This design was run with modified .lib files in place of the original ASAP7 PDK's. Gate delays, capacitances and power were changed (see the excerpt below), so these are not the results of the original ASAP7. The PDK's .lef, .gds and wire RC files are unchanged.

## src/rtl/wb_mem_stage.sv

```systemverilog
// Writeback/memory stage: issues data-memory loads/stores over a req/gnt/rvalid bus,
// formats load/store data and drives the register-file write port.
module wb_mem_stage #(
    parameter int unsigned TIMEOUT_CYCLES = 255
) (
    input  logic        clk,
    input  logic        reset,
    input  logic [4:0]  A3_W,
    input  logic [31:0] RD2_W,
    input  logic [31:0] ALUResultW,
    input  logic [31:0] PCNextW,
    input  logic        RegWriteW,
    input  logic        MemReadW,
    input  logic        MemWriteW,
    input  logic [1:0]  ResultSrcW,
    input  logic [2:0]  Funct3W,
    output logic        dmem_req,
    output logic        dmem_we,
    output logic [31:0] dmem_addr,
    output logic [3:0]  dmem_be,
    output logic [31:0] dmem_wdata,
    input  logic        dmem_gnt,
    input  logic        dmem_rvalid,
    input  logic [31:0] dmem_rdata,
    output logic        rf_we,
    output logic [4:0]  rf_a3,
    output logic [31:0] rf_wd,
    output logic        StallW,
    output logic        misalign_exc,
    output logic        bus_err
);

    localparam logic [15:0] TMO = 16'(TIMEOUT_CYCLES);

    typedef enum logic [1:0] {
        IDLE,
        ADDR,
        DATA
    } state_t;

    state_t      state;
    logic [15:0] tmo_cnt;

    logic        is_mem;
    logic        misaligned;
    logic        start;
    logic        timeout;
    logic        a3_nz;
    logic [1:0]  lane;
    logic [1:0]  size;
    logic [31:0] shifted;
    logic [31:0] load_ext;
    logic [31:0] wb_data;

    assign is_mem  = MemReadW | MemWriteW;
    assign lane    = ALUResultW[1:0];
    assign size    = Funct3W[1:0];
    assign a3_nz   = (A3_W != 5'd0);
    assign rf_a3   = A3_W;
    assign timeout = (state != IDLE) && (tmo_cnt == TMO);

    // Half needs even address, word (and reserved size 11) needs word alignment.
    assign misaligned = is_mem &
                        (((size == 2'b01) & lane[0]) | (size[1] & (lane != 2'b00)));
    assign start      = is_mem & ~misaligned;

    assign dmem_we   = MemWriteW;
    assign dmem_addr = {ALUResultW[31:2], 2'b00};

    always_comb begin
        dmem_be    = 4'b1111;
        dmem_wdata = RD2_W;
        case (size)
            2'b00: begin
                dmem_be    = 4'b0001 << lane;
                dmem_wdata = {4{RD2_W[7:0]}};
            end
            2'b01: begin
                dmem_be    = lane[1] ? 4'b1100 : 4'b0011;
                dmem_wdata = {2{RD2_W[15:0]}};
            end
            default: begin
                dmem_be    = 4'b1111;
                dmem_wdata = RD2_W;
            end
        endcase
    end

    assign shifted = dmem_rdata >> {lane, 3'b000};

    always_comb begin
        load_ext = dmem_rdata;
        case (Funct3W)
            3'b000:  load_ext = {{24{shifted[7]}}, shifted[7:0]};
            3'b001:  load_ext = {{16{shifted[15]}}, shifted[15:0]};
            3'b100:  load_ext = {24'd0, shifted[7:0]};
            3'b101:  load_ext = {16'd0, shifted[15:0]};
            default: load_ext = dmem_rdata;
        endcase
    end

    always_comb begin
        wb_data = '0;
        case (ResultSrcW)
            2'b00:   wb_data = ALUResultW;
            2'b01:   wb_data = load_ext;
            2'b10:   wb_data = PCNextW;
            default: wb_data = '0;
        endcase
    end

    // Outputs decode state and live W-stage inputs so a non-memory write and the
    // first stall cycle land in the same cycle the instruction arrives.
    always_comb begin
        dmem_req     = 1'b0;
        rf_we        = 1'b0;
        rf_wd        = wb_data;
        StallW       = 1'b0;
        misalign_exc = 1'b0;
        bus_err      = 1'b0;
        if (reset) begin
            case (state)
                IDLE: begin
                    if (!is_mem) begin
                        rf_we = RegWriteW & a3_nz & (ResultSrcW != 2'b11);
                    end else if (misaligned) begin
                        misalign_exc = 1'b1;
                    end else begin
                        StallW = 1'b1;
                    end
                end
                ADDR: begin
                    if (timeout) begin
                        bus_err = 1'b1;
                    end else begin
                        dmem_req = 1'b1;
                        StallW   = ~(MemWriteW & dmem_gnt);
                    end
                end
                DATA: begin
                    if (timeout) begin
                        bus_err = 1'b1;
                    end else if (dmem_rvalid) begin
                        rf_we = RegWriteW & a3_nz;
                        rf_wd = load_ext;
                    end else begin
                        StallW = 1'b1;
                    end
                end
                default: begin
                    StallW = 1'b0;
                end
            endcase
        end
    end

    always_ff @(posedge clk) begin
        if (!reset) begin
            state   <= IDLE;
            tmo_cnt <= '0;
        end else begin
            case (state)
                IDLE: begin
                    if (start) begin
                        state   <= ADDR;
                        tmo_cnt <= '0;
                    end
                end
                ADDR: begin
                    if (timeout) begin
                        state <= IDLE;
                    end else begin
                        tmo_cnt <= tmo_cnt + 16'd1;
                        if (dmem_gnt) begin
                            state <= MemWriteW ? IDLE : DATA;
                        end
                    end
                end
                DATA: begin
                    if (timeout) begin
                        state <= IDLE;
                    end else begin
                        tmo_cnt <= tmo_cnt + 16'd1;
                        if (dmem_rvalid) begin
                            state <= IDLE;
                        end
                    end
                end
                default: begin
                    state <= IDLE;
                end
            endcase
        end
    end

endmodule
```

## config.mk

```make
export PLATFORM = asap7
export DESIGN_NAME = wb_mem_stage
export DESIGN_NICKNAME = d
export VERILOG_FILES = /design/src/rtl/wb_mem_stage.sv
export SDC_FILE = /design/constraint.sdc
export NUM_CORES = 1
export LEC_CHECK = 0
export ABC_CLOCK_PERIOD_IN_PS = 670
export BC_NLDM_LIB_FILES = /design/modified/asap7sc7p5t_AO_RVT_FF_nldm_211120.lib /design/modified/asap7sc7p5t_INVBUF_RVT_FF_nldm_220122.lib /design/modified/asap7sc7p5t_OA_RVT_FF_nldm_211120.lib /design/modified/asap7sc7p5t_SIMPLE_RVT_FF_nldm_211120.lib /design/modified/asap7sc7p5t_SEQ_RVT_FF_nldm_220123.lib
export BUFFER_PORTS_ARGS = -buffer_cell BUFx4_ASAP7_75t_R
export CAP_MARGIN = 5
export CORE_MARGIN = 1
export CORE_UTILIZATION = 45
export CORNER = BC
export CTS_BUF_LIST = BUFx2_ASAP7_75t_R
export CTS_CLUSTER_SIZE = 40
export DETAILED_ROUTE_END_ITERATION = 10
export GPL_ROUTABILITY_DRIVEN = 0
export GPL_TIMING_DRIVEN = 0
export PLACE_DENSITY = 0.94
export SYNTH_ARGS = -nofsm -noshare
export SYNTH_HDL_FRONTEND = slang
export SYNTH_SLANG_ARGS = --single-unit
export TNS_END_PERCENT = 1
```

## constraint.sdc

```tcl
# times in ps, capacitances in fF
create_clock -name clk -period 670 [get_ports clk]
set_clock_uncertainty 5 [all_clocks]
set_input_delay 33.5 -clock clk [delete_from_list [all_inputs] [get_ports clk]]
set_output_delay 33.5 -clock clk [all_outputs]
set_load 1 [all_outputs]
```

## asap7_excerpts/config.mk

```make
# Some lines of asap7/config.mk
# A value set with ?= is a default, which the design's own settings replace.
export DONT_USE_CELLS          = *x1p*_ASAP7* *xp*_ASAP7*
export DONT_USE_CELLS          += SDF* ICG*
export IO_PLACER_H             ?= M4
export IO_PLACER_V             ?= M5
export PLACE_DENSITY ?= 0.60
export MIN_ROUTING_LAYER       ?= M2
export MIN_CLK_ROUTING_LAYER   ?= M4
export MAX_ROUTING_LAYER       ?= M7
```

## asap7_excerpts/tech.lef

```lef
# Some lines of asap7/lef/asap7_tech_1x_201209.lef
LAYER M2
  TYPE ROUTING ;
  DIRECTION HORIZONTAL ;
  WIDTH 0.018 ;
  PITCH 0.045 0.036 ;
END M2
LAYER M3
  TYPE ROUTING ;
  DIRECTION VERTICAL ;
  PITCH 0.036 ;
  WIDTH 0.018 ;
END M3
LAYER M4
  TYPE ROUTING ;
  DIRECTION HORIZONTAL ;
  PITCH 0.048 ;
  WIDTH 0.024 ;
END M4
LAYER M5
  TYPE ROUTING ;
  DIRECTION VERTICAL ;
  PITCH 0.048 ;
  WIDTH 0.024 ;
END M5
LAYER M6
  TYPE ROUTING ;
  DIRECTION HORIZONTAL ;
  PITCH 0.064 ;
  WIDTH 0.032 ;
END M6
LAYER M7
  TYPE ROUTING ;
  DIRECTION VERTICAL ;
  PITCH 0.064 ;
  WIDTH 0.032 ;
  TYPE ROUTING ;
  DIRECTION VERTICAL ;
END M7
# Some lines of asap7/lef/asap7sc7p5t_28_R_1x_220121a.lef
SITE asap7sc7p5t
  CLASS CORE ;
  SIZE 0.054 BY 0.270 ;
END asap7sc7p5t
```

## asap7_excerpts/setRC.tcl

```tcl
# Some lines of asap7/setRC.tcl
# Resistance in kohm and capacitance in fF, per um of wire. Final timing uses extracted values instead.
set_layer_rc -layer M2 -resistance 4.62311E-02 -capacitance 1.84542E-01
set_layer_rc -layer M3 -resistance 3.63251E-02 -capacitance 1.53955E-01
set_layer_rc -layer M4 -resistance 2.03083E-02 -capacitance 1.89434E-01
set_layer_rc -layer M5 -resistance 1.93005E-02 -capacitance 1.71593E-01
set_layer_rc -layer M6 -resistance 1.18619E-02 -capacitance 1.76146E-01
set_layer_rc -layer M7 -resistance 1.25311E-02 -capacitance 1.47030E-01
set_wire_rc -signal -resistance 3.23151E-02 -capacitance 1.73323E-01
set_wire_rc -clock -resistance 5.13971E-02 -capacitance 1.44549E-01
```

## asap7_excerpts/modified/cells.lib

```liberty
/* modified .lib (not the original values) */
/* Excerpt of the modified library that the flow read. It holds, for a selection of cell families,
   the type with the most instances after synthesis of the first run. It also covers part of the
   worst setup path after synthesis of the first run. Some of that path's arcs have their delay
   table, with only the index points near the path's slews and loads. Of an arc's conditions, only
   those that set its delay on the path are kept. The other tables are samples, cut to their first
   index points. All files have the units and conditions of the first. Everything else is left out.
   */
/* /design/modified/asap7sc7p5t_AO_RVT_FF_nldm_211120.lib (modified) */
library (asap7sc7p5t_AO_RVT_FF_nldm_211120) {
  delay_model : table_lookup;
  capacitive_load_unit (1,ff);
  leakage_power_unit : "1pW";
  time_unit : "1ps";
  voltage_unit : "1V";
  nom_voltage : 0.77;
  lu_table_template (delay_template_7x7_x1) {
    variable_1 : input_net_transition;
    variable_2 : total_output_net_capacitance;
  }
  power_lut_template (power_template_7x7_x1) {
    variable_1 : input_transition_time;
    variable_2 : total_output_net_capacitance;
  }
  cell (AO21x1_ASAP7_75t_R) {
    area : 0.08748;
    leakage_power () {
      value : 114.001;
    }
    pin (Y) {
      direction : output;
      function : "(A1 * A2) + (B)";
      internal_power () {
        related_pin : "B";
        when : "(!A1 * !A2)";
        rise_power (power_template_7x7_x1) {
          index_1 ("5, 10");
          index_2 ("0.72, 1.44");
          values ( \
            "0.102142, 0.106947", \
            "0.0972372, 0.101191" \
          );
        }
      }
    }
    pin (A1) {
      direction : input;
      capacitance : 0.551807;
      rise_capacitance : 0.551807;
      fall_capacitance : 0.544321;
    }
    pin (A2) {
      direction : input;
      capacitance : 0.564414;
      rise_capacitance : 0.564414;
      fall_capacitance : 0.564261;
    }
    pin (B) {
      direction : input;
      capacitance : 0.564672;
      rise_capacitance : 0.557868;
      fall_capacitance : 0.564672;
    }
  }
  cell (AO22x2_ASAP7_75t_R) {
    area : 0.1458;
    pin (Y) {
      direction : output;
      function : "(A1 * A2) + (B1 * B2)";
      timing () {
        related_pin : "A1";
        timing_sense : positive_unate;
        timing_type : combinational;
        when : "(A2 * !B1 * B2)";
        cell_fall (delay_template_7x7_x1) {
          index_1 ("20, 40");
          index_2 ("1.44, 2.88");
          values ( \
            "43.7146, 48.515", \
            "51.3053, 56.2419" \
          );
        }
      }
    }
    pin (A1) {
      direction : input;
      capacitance : 0.509707;
      rise_capacitance : 0.509707;
      fall_capacitance : 0.509389;
    }
    pin (A2) {
      direction : input;
      capacitance : 0.553974;
      rise_capacitance : 0.547355;
      fall_capacitance : 0.553974;
    }
    pin (B1) {
      direction : input;
      capacitance : 0.542349;
      rise_capacitance : 0.542349;
      fall_capacitance : 0.535635;
    }
    pin (B2) {
      direction : input;
      capacitance : 0.577402;
      rise_capacitance : 0.577402;
      fall_capacitance : 0.57737;
    }
  }
}
/* /design/modified/asap7sc7p5t_INVBUF_RVT_FF_nldm_220122.lib (modified) */
library (asap7sc7p5t_INVBUF_RVT_FF_nldm_211120) {
  lu_table_template (delay_template_7x7_x1) {
    variable_1 : input_net_transition;
    variable_2 : total_output_net_capacitance;
  }
  power_lut_template (power_template_7x7_x1) {
    variable_1 : input_transition_time;
    variable_2 : total_output_net_capacitance;
  }
  cell (BUFx2_ASAP7_75t_R) {
    area : 0.0729;
    leakage_power () {
      value : 147.864;
    }
    pin (Y) {
      direction : output;
      function : "A";
      internal_power () {
        related_pin : "A";
        rise_power (power_template_7x7_x1) {
          index_1 ("5, 10");
          index_2 ("1.44, 2.88");
          values ( \
            "0.218548, 0.228521", \
            "0.212006, 0.220691" \
          );
        }
      }
    }
    pin (A) {
      direction : input;
      capacitance : 0.646287;
      rise_capacitance : 0.646287;
      fall_capacitance : 0.645911;
    }
  }
  cell (BUFx6f_ASAP7_75t_R) {
    area : 0.1458;
    pin (Y) {
      direction : output;
      function : "A";
      timing () {
        related_pin : "A";
        timing_sense : positive_unate;
        timing_type : combinational;
        cell_rise (delay_template_7x7_x1) {
          index_1 ("5, 10, 20");
          index_2 ("5.76, 11.52");
          values ( \
            "18.6735, 22.9329", \
            "20.9457, 25.1681", \
            "24.6501, 28.8908" \
          );
        }
      }
    }
    pin (A) {
      direction : input;
      capacitance : 1.49314;
      rise_capacitance : 1.49314;
      fall_capacitance : 1.48917;
    }
  }
  cell (INVx1_ASAP7_75t_R) {
    area : 0.04374;
    leakage_power () {
      value : 52.8382;
    }
    pin (Y) {
      direction : output;
      function : "!A";
      timing () {
        related_pin : "A";
        timing_sense : negative_unate;
        timing_type : combinational;
        cell_rise (delay_template_7x7_x1) {
          index_1 ("5, 10");
          index_2 ("0.72, 1.44");
          values ( \
            "7.92801, 10.9425", \
            "10.1841, 13.5095" \
          );
        }
      }
    }
    pin (A) {
      direction : input;
      capacitance : 0.615344;
      rise_capacitance : 0.61531;
      fall_capacitance : 0.615344;
    }
  }
}
/* /design/modified/asap7sc7p5t_OA_RVT_FF_nldm_211120.lib (modified) */
library (asap7sc7p5t_OA_RVT_FF_nldm_211120) {
  lu_table_template (delay_template_7x7_x1) {
    variable_1 : input_net_transition;
    variable_2 : total_output_net_capacitance;
  }
  cell (OA211x2_ASAP7_75t_R) {
    area : 0.11664;
    leakage_power () {
      value : 210.95;
    }
    pin (Y) {
      direction : output;
      function : "(A1 * B * C) + (A2 * B * C)";
      timing () {
        related_pin : "A1";
        timing_sense : positive_unate;
        timing_type : combinational;
        cell_rise (delay_template_7x7_x1) {
          index_1 ("5, 10, 20");
          index_2 ("1.44, 2.88, 5.76");
          values ( \
            "19.9398, 22.9108, 27.8178", \
            "21.4021, 24.2745, 29.2051", \
            "24.2175, 27.1597, 32.0717" \
          );
        }
      }
    }
    pin (A1) {
      direction : input;
      capacitance : 0.595283;
      rise_capacitance : 0.590303;
      fall_capacitance : 0.595283;
    }
    pin (A2) {
      direction : input;
      capacitance : 0.627461;
      rise_capacitance : 0.627074;
      fall_capacitance : 0.627461;
    }
    pin (B) {
      direction : input;
      capacitance : 0.480719;
      rise_capacitance : 0.480719;
      fall_capacitance : 0.47332;
    }
    pin (C) {
      direction : input;
      capacitance : 0.491987;
      rise_capacitance : 0.491987;
      fall_capacitance : 0.483056;
    }
  }
}
/* /design/modified/asap7sc7p5t_SIMPLE_RVT_FF_nldm_211120.lib (modified) */
library (asap7sc7p5t_SIMPLE_RVT_FF_nldm_250407) {
  lu_table_template (delay_template_7x7) {
    variable_1 : input_net_transition;
    variable_2 : total_output_net_capacitance;
  }
  power_lut_template (power_template_7x7) {
    variable_1 : input_transition_time;
    variable_2 : total_output_net_capacitance;
  }
  cell (AND2x2_ASAP7_75t_R) {
    area : 0.08748;
    cell_leakage_power : 195.574;
    leakage_power () {
      value : 195.574;
    }
    pin (Y) {
      direction : output;
      function : "(A * B)";
      internal_power () {
        related_pin : "B";
        rise_power (power_template_7x7) {
          index_1 ("5, 10, 20");
          index_2 ("1.44, 2.88, 5.76");
          values ( \
            "0.467754, 0.483374, 0.498408", \
            "0.460681, 0.474334, 0.49089", \
            "0.45178, 0.460225, 0.477958" \
          );
        }
      }
    }
    pin (A) {
      direction : input;
      capacitance : 0.650356;
      rise_capacitance : 0.650356;
      fall_capacitance : 0.637371;
    }
    pin (B) {
      direction : input;
      capacitance : 0.663563;
      rise_capacitance : 0.66256;
      fall_capacitance : 0.663563;
    }
  }
  cell (AND4x2_ASAP7_75t_R) {
    area : 0.11664;
    pin (Y) {
      direction : output;
      function : "(A * B * C * D)";
      timing () {
        related_pin : "D";
        timing_sense : positive_unate;
        timing_type : combinational;
        cell_rise (delay_template_7x7) {
          index_1 ("10, 20");
          index_2 ("1.44, 2.88, 5.76");
          values ( \
            "38.2199, 42.8674, 50.4293", \
            "39.7073, 44.3494, 51.9087" \
          );
        }
      }
    }
    pin (A) {
      direction : input;
      capacitance : 0.755375;
      rise_capacitance : 0.754133;
      fall_capacitance : 0.755375;
    }
    pin (B) {
      direction : input;
      capacitance : 0.705688;
      rise_capacitance : 0.705688;
      fall_capacitance : 0.693123;
    }
    pin (C) {
      direction : input;
      capacitance : 0.703072;
      rise_capacitance : 0.703072;
      fall_capacitance : 0.6901;
    }
    pin (D) {
      direction : input;
      capacitance : 0.723463;
      rise_capacitance : 0.723463;
      fall_capacitance : 0.709402;
    }
  }
  cell (NAND2x1_ASAP7_75t_R) {
    area : 0.08748;
    cell_leakage_power : 159.19;
    leakage_power () {
      value : 159.19;
    }
    pin (Y) {
      direction : output;
      function : "(!A) + (!B)";
    }
    pin (A) {
      direction : input;
      capacitance : 1.14372;
      rise_capacitance : 1.14372;
      fall_capacitance : 1.10803;
    }
    pin (B) {
      direction : input;
      capacitance : 1.14538;
      rise_capacitance : 1.14368;
      fall_capacitance : 1.14538;
    }
  }
  cell (NAND2x2_ASAP7_75t_R) {
    area : 0.1458;
    pin (Y) {
      direction : output;
      function : "(!A) + (!B)";
      timing () {
        related_pin : "A";
        timing_sense : negative_unate;
        timing_type : combinational;
        cell_fall (delay_template_7x7) {
          index_1 ("20, 40, 80");
          index_2 ("2.88, 5.76, 11.52");
          values ( \
            "15.9612, 21.7064, 31.9694", \
            "19.0255, 25.9281, 37.6439", \
            "22.1451, 31.2885, 45.6921" \
          );
        }
      }
    }
    pin (A) {
      direction : input;
      capacitance : 2.22504;
      rise_capacitance : 2.22504;
      fall_capacitance : 2.15836;
    }
    pin (B) {
      direction : input;
      capacitance : 2.35507;
      rise_capacitance : 2.35103;
      fall_capacitance : 2.35507;
    }
  }
  cell (NOR2x1_ASAP7_75t_R) {
    area : 0.08748;
    cell_leakage_power : 58.7173;
    leakage_power () {
      value : 58.7173;
    }
    pin (Y) {
      direction : output;
      function : "(!A * !B)";
      timing () {
        related_pin : "A";
        timing_sense : negative_unate;
        timing_type : combinational;
        cell_rise (delay_template_7x7) {
          index_1 ("5, 10, 20");
          index_2 ("0.72, 1.44");
          values ( \
            "9.74749, 12.4614", \
            "11.4984, 14.2988", \
            "13.754, 17.093" \
          );
        }
      }
    }
    pin (A) {
      direction : input;
      capacitance : 1.10033;
      rise_capacitance : 1.06328;
      fall_capacitance : 1.10033;
    }
    pin (B) {
      direction : input;
      capacitance : 1.11523;
      rise_capacitance : 1.11523;
      fall_capacitance : 1.11325;
    }
  }
  cell (OR2x2_ASAP7_75t_R) {
    area : 0.08748;
    cell_leakage_power : 240.298;
    leakage_power () {
      value : 240.298;
    }
    pin (Y) {
      direction : output;
      function : "(A) + (B)";
      timing () {
        related_pin : "A";
        timing_sense : positive_unate;
        timing_type : combinational;
        cell_rise (delay_template_7x7) {
          index_1 ("5, 10");
          index_2 ("1.44, 2.88, 5.76");
          values ( \
            "19.7115, 22.9618, 28.6917", \
            "21.8653, 25.1072, 30.8477" \
          );
        }
      }
    }
    pin (A) {
      direction : input;
      capacitance : 0.574119;
      rise_capacitance : 0.561511;
      fall_capacitance : 0.574119;
    }
    pin (B) {
      direction : input;
      capacitance : 0.572042;
      rise_capacitance : 0.572042;
      fall_capacitance : 0.571471;
    }
  }
  cell (TIELOx1_ASAP7_75t_R) {
    area : 0.04374;
    cell_leakage_power : 1.75863;
    leakage_power () {
      value : 1.75863;
    }
    pin (L) {
      direction : output;
      function : "0";
    }
  }
  cell (XOR2x2_ASAP7_75t_R) {
    area : 0.16038;
    cell_leakage_power : 165.606;
    leakage_power () {
      value : 165.606;
    }
    pin (Y) {
      direction : output;
      function : "(A * !B) + (!A * B)";
      timing () {
        related_pin : "A";
        timing_sense : non_unate;
        timing_type : combinational;
        cell_rise (delay_template_7x7) {
          index_1 ("5, 10");
          index_2 ("1.44, 2.88, 5.76");
          values ( \
            "38.4923, 42.8002, 50.1337", \
            "40.9374, 45.2522, 52.5841" \
          );
        }
      }
    }
    pin (A) {
      direction : input;
      capacitance : 0.786703;
      rise_capacitance : 0.725788;
      fall_capacitance : 0.786703;
    }
    pin (B) {
      direction : input;
      capacitance : 0.854575;
      rise_capacitance : 0.854575;
      fall_capacitance : 0.849408;
    }
  }
}
/* /design/modified/asap7sc7p5t_SEQ_RVT_FF_nldm_220123.lib (modified) */
library (asap7sc7p5t_SEQ_RVT_FF_nldm_220123) {
  lu_table_template (delay_template_7x7) {
    variable_1 : input_net_transition;
    variable_2 : total_output_net_capacitance;
  }
  cell (DFFHQNx1_ASAP7_75t_R) {
    area : 0.2916;
    leakage_power () {
      value : 292.354;
    }
    pin (QN) {
      direction : output;
      function : "IQN";
      timing () {
        related_pin : "CLK";
        timing_sense : non_unate;
        timing_type : rising_edge;
        cell_rise (delay_template_7x7) {
          index_1 ("5, 10");
          index_2 ("1.44, 2.88, 5.76");
          values ( \
            "40.7948, 46.7862, 56.8145", \
            "42.4812, 48.4794, 58.5302" \
          );
        }
      }
    }
    pin (CLK) {
      direction : input;
      capacitance : 0.558551;
      rise_capacitance : 0.55367;
      fall_capacitance : 0.558551;
    }
    pin (D) {
      direction : input;
      capacitance : 0.664844;
      rise_capacitance : 0.664844;
      fall_capacitance : 0.662604;
    }
    ff (IQN,IQNN) {
      clocked_on : "CLK";
      next_state : "!D";
    }
  }
}
```

The following results are with the modified .lib, not the original.
# Yosys cells after proc, flatten, opt, wreduce, memory -nomap -nowiden

Index checks and enable logic that the tools add are counted.

Add/subtract/negate cells: 1
Multiply operators: 0
Div/mod/pow operators: 0
$lt $le $gt $ge: 0
Eq/ne operators: 14
Shift-type cells: 2
Mux-type cells: 41
Bitwise gates (word level): 11
Reductions and logical operators: 12

Operator list:

| cell                                            | count |
|---|---|
| two-way mux 32 bit                              | 4 |
| case mux 32 bit (4 select lines)                | 1 |
| case mux 32 bit (3 select lines)                | 1 |
| case mux 32 bit (2 select lines)                | 1 |
| two-way mux 16 bit                              | 2 |
| case mux 16 bit (2 select lines)                | 1 |
| right shift 32 x 5 -> 16 bit                    | 1 |
| two-way mux 1 bit                               | 20 |
| adder 16 x 1 -> 16 bit (second input constant)  | 1 |
| == test 16 x 8 -> 1 bit (second input constant) | 1 |
| two-way mux 2 bit                               | 6 |
| case mux 4 bit (2 select lines)                 | 1 |
| AND 1 bit                                       | 7 |
| == test 2 x 1 -> 1 bit (second input constant)  | 3 |
| == test 3 bit (second input constant)           | 2 |
| zero test 2 bit                                 | 3 |
| != test 2 bit (second input constant)           | 3 |
| != test 3 bit (second input constant)           | 2 |
| case mux 2 bit (3 select lines)                 | 1 |
| AND reduction 3 bit                             | 2 |
| nonzero test 2 bit                              | 3 |
| nonzero test 5 bit                              | 1 |
| == test 2 bit (second input constant)           | 2 |
| two-way mux 4 bit                               | 1 |
| other kinds (9)                                 | 11 |

Register bits: 18
Bits in latches: 0
Bits in writable memories: 0
Memory bits (read-only): 0
Bits of input ports: 145
Word-level logic and storage cells: 83
Memories: 0

# Longest topological paths before layout

Gate-level depths: netlist of the first run.

Depth in word-level cells: 8
Depth in mapped cells: 8

# Worst setup path after synthesis of the first run

OpenSTA, ideal clock, no wires.

Path type: register to output
Start point: register tmo_cnt[8]
End point: output rf_wd[0]
Data arrival time: 326.6 ps
Slack: 304.9 ps
Stages on the path, launching flop included: 8
Cell sequence: DFFHQNx1 BUFx6f AND4x2 AND4x2 NAND2x2 AO32x1 BUFx2 AO22x2

Longest elaborated chain between the ends: 5

RTL lines:

| element                  | line | source |
|---|---|---|
| start: declaration       | 42   | `logic [15:0] tmo_cnt;` |
| start signal: assignment | 173  | `tmo_cnt <= tmo_cnt + 16'd1;` |
| start signal: assignment | 183  | `tmo_cnt <= tmo_cnt + 16'd1;` |
| == test 16 x 8 -> 1 bit  | 60   | `assign timeout = (state != IDLE) && (tmo_cnt == TMO);` |
| logical AND 1 bit        | 60   |  |
| two-way mux 32 bit       | 141  | `if (timeout) begin` |
| two-way mux 32 bit       | 122  | `case (state)` |
| two-way mux 32 bit       | 121  | `if (reset) begin` |
| end: declaration         | 27   | `output logic [31:0] rf_wd,` |

No other way between the ends.

# Worst setup path in the final report of the first run

Start point: register tmo_cnt[0]
End point: output rf_wd[15]

The elaborated chain is that of the path after synthesis.

# The excerpt's cells in the synthesized netlist of the first run

Cells by type:

| cell                          | count | area (um^2) |
|---|---|---|
| AO21x1                        | 125   | 10.935 |
| AND2x2                        | 84    | 7.348 |
| BUFx2                         | 75    | 5.468 |
| AO22x2                        | 25    | 3.645 |
| INVx1                         | 24    | 1.050 |
| DFFHQNx1                      | 18    | 5.249 |
| OR2x2                         | 17    | 1.487 |
| OA211x2                       | 15    | 1.750 |
| NAND2x1                       | 7     | 0.612 |
| NOR2x1                        | 6     | 0.525 |
| XOR2x2                        | 4     | 0.642 |
| AND4x2                        | 4     | 0.467 |
| BUFx6f                        | 2     | 0.292 |
| NAND2x2                       | 1     | 0.146 |
| TIELOx1                       | 1     | 0.044 |
| types not in the excerpt (20) | 78    | 9.112 |
| total                         | 486   | 48.770 |

# Worst setup path after synthesis of the first run, arc by arc

OpenSTA, ideal clock, no wires.

Path type: register to output
Clock arrival at the launching flip-flop: 0.0 ps

Arc by arc:

| cell     | pins    | edge in and out | slew at the input (ps) | load (fF) | arc delay (ps) | arrival at the output (ps) |
|---|---|---|---|---|---|---|
| DFFHQNx1 | CLK->QN | rise->rise      | 0.0                    | 1.49      | 39.3           | 39.3 |
| BUFx6f   | A->Y    | rise->rise      | 19.5                   | 5.79      | 24.5           | 63.8 |
| AND4x2   | A->Y    | rise->rise      | 13.7                   | 0.72      | 34.6           | 98.4 |
| AND4x2   | D->Y    | rise->rise      | 14.1                   | 3.92      | 46.2           | 144.6 |
| NAND2x2  | A->Y    | rise->fall      | 28.0                   | 6.98      | 25.7           | 170.3 |
| AO32x1   | A3->Y   | fall->fall      | 46.3                   | 3.06      | 72.2           | 242.5 |
| BUFx2    | A->Y    | fall->fall      | 38.3                   | 5.09      | 40.4           | 282.9 |
| AO22x2   | A1->Y   | fall->fall      | 24.0                   | 1.00      | 43.8           | 326.6 |

Data arrival time: 326.6 ps
Required time: 631.5 ps
Slack: 304.9 ps

The following results are with the modified .lib, not the original.
==> flow_summary.toml, run 1 <==
[global_routing]
busiest_layer = "M3"
grt_max_degree = 11
grt_pass1_vias = 5775
grt_use_m4_pct = 8.53
grt_pass1_wl_um = 2760
grt-ovfl-total = 0
gr-usage-m3_pct = 27.2
grt.total_usage_pct = 13.8
gr-usage-m2_pct = 25.6

[sta]
maxSlewViolCount = 0
finalSetupTns_ps = 0
rsz0062_at_grt = "false"
fmax_mhz = 2040
slew_headroom_pct = 74.7
hold_viol_final = 0
finalCritPeriodShare_pct = 73.2
setup_viol = 0
worst_pin_slew_ps = 81.0
period_needed_ps = 491

[power_and_ir_drop]
comb_power_share_pct = 68.5
power-per-cell-area_nw_per_um2 = 2870
finalPower_mw = 0.221
switching_power_mw = 0.0699
seq_power_share_pct = 23.0
power.share.switching_pct = 31.7
vdd_drop_max_mv = 2.05
p_clk_share_pct = 8.5
p_int_mw = 0.151
cellLeakagePower_nw = 92.6

[synth]
yosys.area.top_type_share_pct = 22.4
yosysMostFrequentCell = "AO21x1"
async_reset_ff_share_pct = 0
yosysSeqAreaShare_pct = 10.8
ys_warn_count = 1
synthFlopType = "DFFHQNx1"
synth-seq-cells = 18
synthDistinctLibCells = 35
netlist_area_um2 = 48.8
ys_top_cells_by_count = "125 x AO21x1, 84 x AND2x2, 75 x BUFx2"
synthTopCellsByArea = "AO21x1 22%, AND2x2 15%, BUFx2 11%"
synth.largest_area_cell = "AO21x1"
synth_area_per_cell_um2 = 0.100
syn-instance-count = 486

[floorplan]
chipWidth_um = 12.4
start_util_pct = 45.8
dieArea_um2 = 154
core-area_um2 = 106
io_pins = 256
die_y_um = 12.4
fp-row-count = 38

[cts]
post_cts_resized = 0
ctsHtreeMaxLevel = 1
cts_sinks = 18
clockBufferDepth = 2
cts_tree = "done"
cts_root_buffer = "BUFx2"
clk_latency_ps = 51
path_clk_slew_ps = 33
cts_buffers = 3
postCtsSetupBuffers = 0
ctsHoldBuffers = 0

[detailed_routing]
routed_wl_um = 1770
viasPerCell = 7.03
first_pass_iters = 4
dr_total_vias = 5750
avgRoutedWirePerCell_um = 2.17
dr.first_iter.drc_count = 135
drt.antenna.violating_nets = 0
route.detailed.drc = 0

[worst_setup_path]
critPathMaxFanout = 10
endpoint_kind = "output pin"
required_ps = 632
crit_type = "reg -> out"
critPathTopFamily = "simple AND/OR/NAND/NOR gates"
path_cells = "OR4x1, NOR2x1, NAND2x2, AO32x1, BUFx2, AO22x2, BUFx4"
slowest_stage = "AO32x1"
critPathLaunchType = "register"
critical_path_arrival_ps = 452
crit_path_max_incr_delay_ps = 80
crit_buf_inv = 2

[placed_design]
portBuffers = 252
hpwl_um = 1560
place_inst = 815

[final_layout]
multi_input_area_um2 = 36.4
nets = 889
post-route-util_pct = 72.4
fillers = 589
areaGrowthSynthToFinish_pct = 57.8
drive_gt1_share_pct = 67.7
n_antenna_cell = 0
regArea_um2 = 5.25
instances_no_fill = 818

[flow_run]
maxCapViolations = 0

[min_path]
hold_path_class = "in -> reg"

[outcome]
outcome = "finished clean"
-- layout by cell type, fill, tap and decap left out --
master / n
BUFx4: 252
AO21x1: 125
AND2x2: 84
BUFx2: 78
AO22x2: 25
INVx1: 24
DFFHQNx1: 18
OR2x2: 17
OA211x2: 15
AO32x1: 10
OR3x1: 8
OAI21x1: 8
AND3x1: 7
NAND2x1: 7
AO22x1: 7
AO222x2: 7
NOR2x1: 6
OA21x2: 5
AND4x2: 4
AOI21x1: 4
XOR2x2: 4
OR5x1: 4
BUFx3: 3
OR4x1: 3
AND4x1: 3
BUFx6f: 2
OR2x4: 2
TIELOx1: 2
NOR3x1: 1
NAND2x2: 1
NAND3x1: 1
AO221x1: 1
AND5x1: 1
XNOR2x2: 1
OR4x2: 1
AND2x4: 1
-- stage by stage --
stage,instance area (µm²),hold WS [ps],setup slack (ps)
2_1_floorplan,48.8,33.7,305
3_3_place_gp,76.7,40.7,252
3_5_place_dp,76.7,41.3,246
4_1_cts,77.0,3.39,184
5_1_grt,77.0,1.15,166
6_report,77.0,4.30,179
-- worst paths after layout --
kind	startpoint	to	slack (ps)	cells after the start
max reg2reg	tmo_cnt[0]	tmo_cnt[15]	287	6
max	tmo_cnt[0]	rf_wd[15]	179	7
min reg2reg	tmo_cnt[13]	tmo_cnt[13]	43	1
min	dmem_gnt	state[1]	4	2
-- sequential cells by signal (all words and copies together) (netlist names) --
| register | count |
|---|---|
| tmo_cnt | 16 |
| state | 2 |
-- worst reg2reg max path, stage by stage (launching register included) --
cell and delay, ps:
DFFHQNx1 60, OR5x1 60, OR4x2 61, OR5x1 69, OR5x1 53, XOR2x2 45
AND2x4 21
-- layer usage --
metal | part of all wire, % | wire length (µm)
M2 | 28 | 499
M3 | 47 | 827
M4 | 16 | 282
M5 | 9.2 | 163
M6 | 0 | 0
M7 | 0 | 0
-- logic make-up after synthesis --
kind of cell	synth area share [%]
AND/OR/NAND/NOR	28.5
flip-flops	10.8
XOR/XNOR	1.64
buffers and inverters	14.5
AO/OA/AOI/OAI	44.5
other	0.0897
-- power by group through the flow --
stage	clock, mW	sequential, mW	combinational, mW
5_1_grt	0.0203	0.0509	0.156
2_1_floorplan	0	0.0527	0.0764
4_1_cts	0.0190	0.0508	0.151
3_3_place_gp	0	0.0527	0.149
3_5_place_dp	0	0.0527	0.150
6_report	0.0188	0.0508	0.151
-- area by class of cell --
class | count | area share [%]
Multi-Input combinational cell | 363 | 47.3
Timing Repair Buffer | 252 | 33.4
Buffer | 80 | 7.82
Sequential cell | 18 | 6.82
Tap cell | 76 | 2.88
Inverter | 24 | 1.36
Clock buffer | 3 | 0.284
Tie cell | 2 | 0.114
Note: power is estimated with default switching activity, not from simulation.
==> inputs of run 2 (changes only) <==
ABC_CLOCK_PERIOD_IN_PS = 510   (was 670)
clock period = 510 ps   (was 670 ps; I/O delays follow)
The following results are with the modified .lib, not the original.
==> flow_summary.toml, run 2 (synthesized netlist as in run 1, its figures left out) <==
[final_layout]
drive_gt1_share_pct = 67.7
largest-register = "tmo_cnt"
instances_no_fill = 819
fillers = 587
areaGrowthSynthToFinish_pct = 58.0
largest_reg_flops = 16
nets = 890
post-route-util_pct = 72.4
n_antenna_cell = 0
top_regs = "tmo_cnt (16), state (2)"
mostFrequentLayoutCells = "252 x BUFx4, 125 x AO21x1, 84 x AND2x2"
final_common_cell = "BUFx4"

[worst_setup_path]
required_ps = 480
crit_path_max_incr_delay_ps = 80
endpoint_kind = "output pin"
critPathLaunchType = "register"
path_cells = "OR4x1, NOR2x1, NAND2x2, AO32x1, BUFx2, AO22x2, BUFx4"
crit_type = "reg -> out"
critPathMaxFanout = 10
critical_path_arrival_ps = 451
slowest_stage = "AO32x1"

[floorplan]
core-area_um2 = 106
chipWidth_um = 12.4
dieArea_um2 = 154
die_y_um = 12.4
fp-row-count = 38
start_util_pct = 45.8
io_pins = 256

[global_routing]
gr-usage-m2_pct = 25.6
grt_pass1_vias = 5775
grt.total_usage_pct = 13.8
busiest_layer = "M3"
grt-ovfl-total = 0
grt_pass1_wl_um = 2760
grt_use_m4_pct = 8.53
grt_max_degree = 11
gr-usage-m3_pct = 27.2

[detailed_routing]
route.detailed.drc = 0
avgRoutedWirePerCell_um = 2.16
dr.first_iter.drc_count = 135
routed_wl_um = 1770
viasPerCell = 7.04
dr_total_vias = 5764
drt.antenna.violating_nets = 0
first_pass_iters = 4

[sta]
maxSlewViolCount = 0
rsz0062_at_grt = "false"
fmax_mhz = 2080
fin_hold_ws_ps = 13.8
slew_headroom_pct = 74.7
worst_pin_slew_ps = 80.9
hold_viol_final = 0
period_needed_ps = 482
setup_viol = 0
finalCritPeriodShare_pct = 94.4
finalSetupTns_ps = 0
layout_setup_ws_ps = 28.4

[min_path]
hold_path_class = "in -> reg"

[outcome]
outcome = "finished clean"

[placed_design]
hpwl_um = 1560
place_inst = 815
place_ws_ps = 94.1
portBuffers = 252

[cts]
cts_sinks = 18
path_clk_slew_ps = 33
post_cts_resized = 0
cts_buffers = 3
postCtsSetupBuffers = 0
cts_tree = "done"
clockBufferDepth = 2
ctsHtreeMaxLevel = 1
clk_latency_ps = 51
cts_root_buffer = "BUFx2"
ctsHoldBuffers = 1

[power_and_ir_drop]
cellLeakagePower_nw = 92.7
power-per-cell-area_nw_per_um2 = 3770
vdd_drop_max_mv = 2.70

[flow_run]
maxCapViolations = 0
run 2: critical path: cells and delay by family, from the launching register on:
family,cells,cell delay (ps)
AOI/OAI and AO/OA,2,127
buffers and inverters,2,76
DFF,1,61
and+or+nand+nor,3,131
run 2: report_power, final:
| part | switching, mW | internal, mW | total [mW] | leakage (nW) |
|---|---|---|---|---|
| combinational | 0.0737 | 0.125 | 0.198 | 86.7 |
| sequential | 0.00103 | 0.0657 | 0.0668 | 5.75 |
| clock | 0.0172 | 0.00775 | 0.0250 | 0.222 |
| total | 0.0920 | 0.198 | 0.290 | 92.7 |
run 2: routing by layer:
metal,vias up,routed length [µm]
M3,526,828
M1,2216,-
M4,177,283
M7,-,0
M6,0,0
M2,2845,499
M5,0,162
run 2: area by class of cell:
cell class | instances | area [µm²] | share of cell area (%)
Tap cell | 76 | 2.22 | 2.88
Clock buffer | 3 | 0.219 | 0.284
Multi-Input combinational cell | 363 | 36.4 | 47.3
Inverter | 24 | 1.05 | 1.36
Timing Repair Buffer | 253 | 25.8 | 33.5
Tie cell | 2 | 0.0875 | 0.114
Buffer | 80 | 6.02 | 7.82
Sequential cell | 18 | 5.25 | 6.81
run 2: path summary, 6_finish.rpt:
kind / from / endpoint / slack [ps] / depth (start not counted)
max: tmo_cnt[0] / rf_wd[15] / 28 / 7
min reg2reg: tmo_cnt[13] / tmo_cnt[13] / 43 / 1
min: dmem_gnt / state[1] / 14 / 3
max reg2reg: tmo_cnt[0] / tmo_cnt[15] / 127 / 6
run 2: stage by stage:
step	total power [mW]	instance area, µm²
global placement	0.265	76.7
detailed placement	0.267	76.7
finish	0.290	77.0
global route	0.299	77.0
CTS	0.290	77.0
floorplan	0.169	48.8
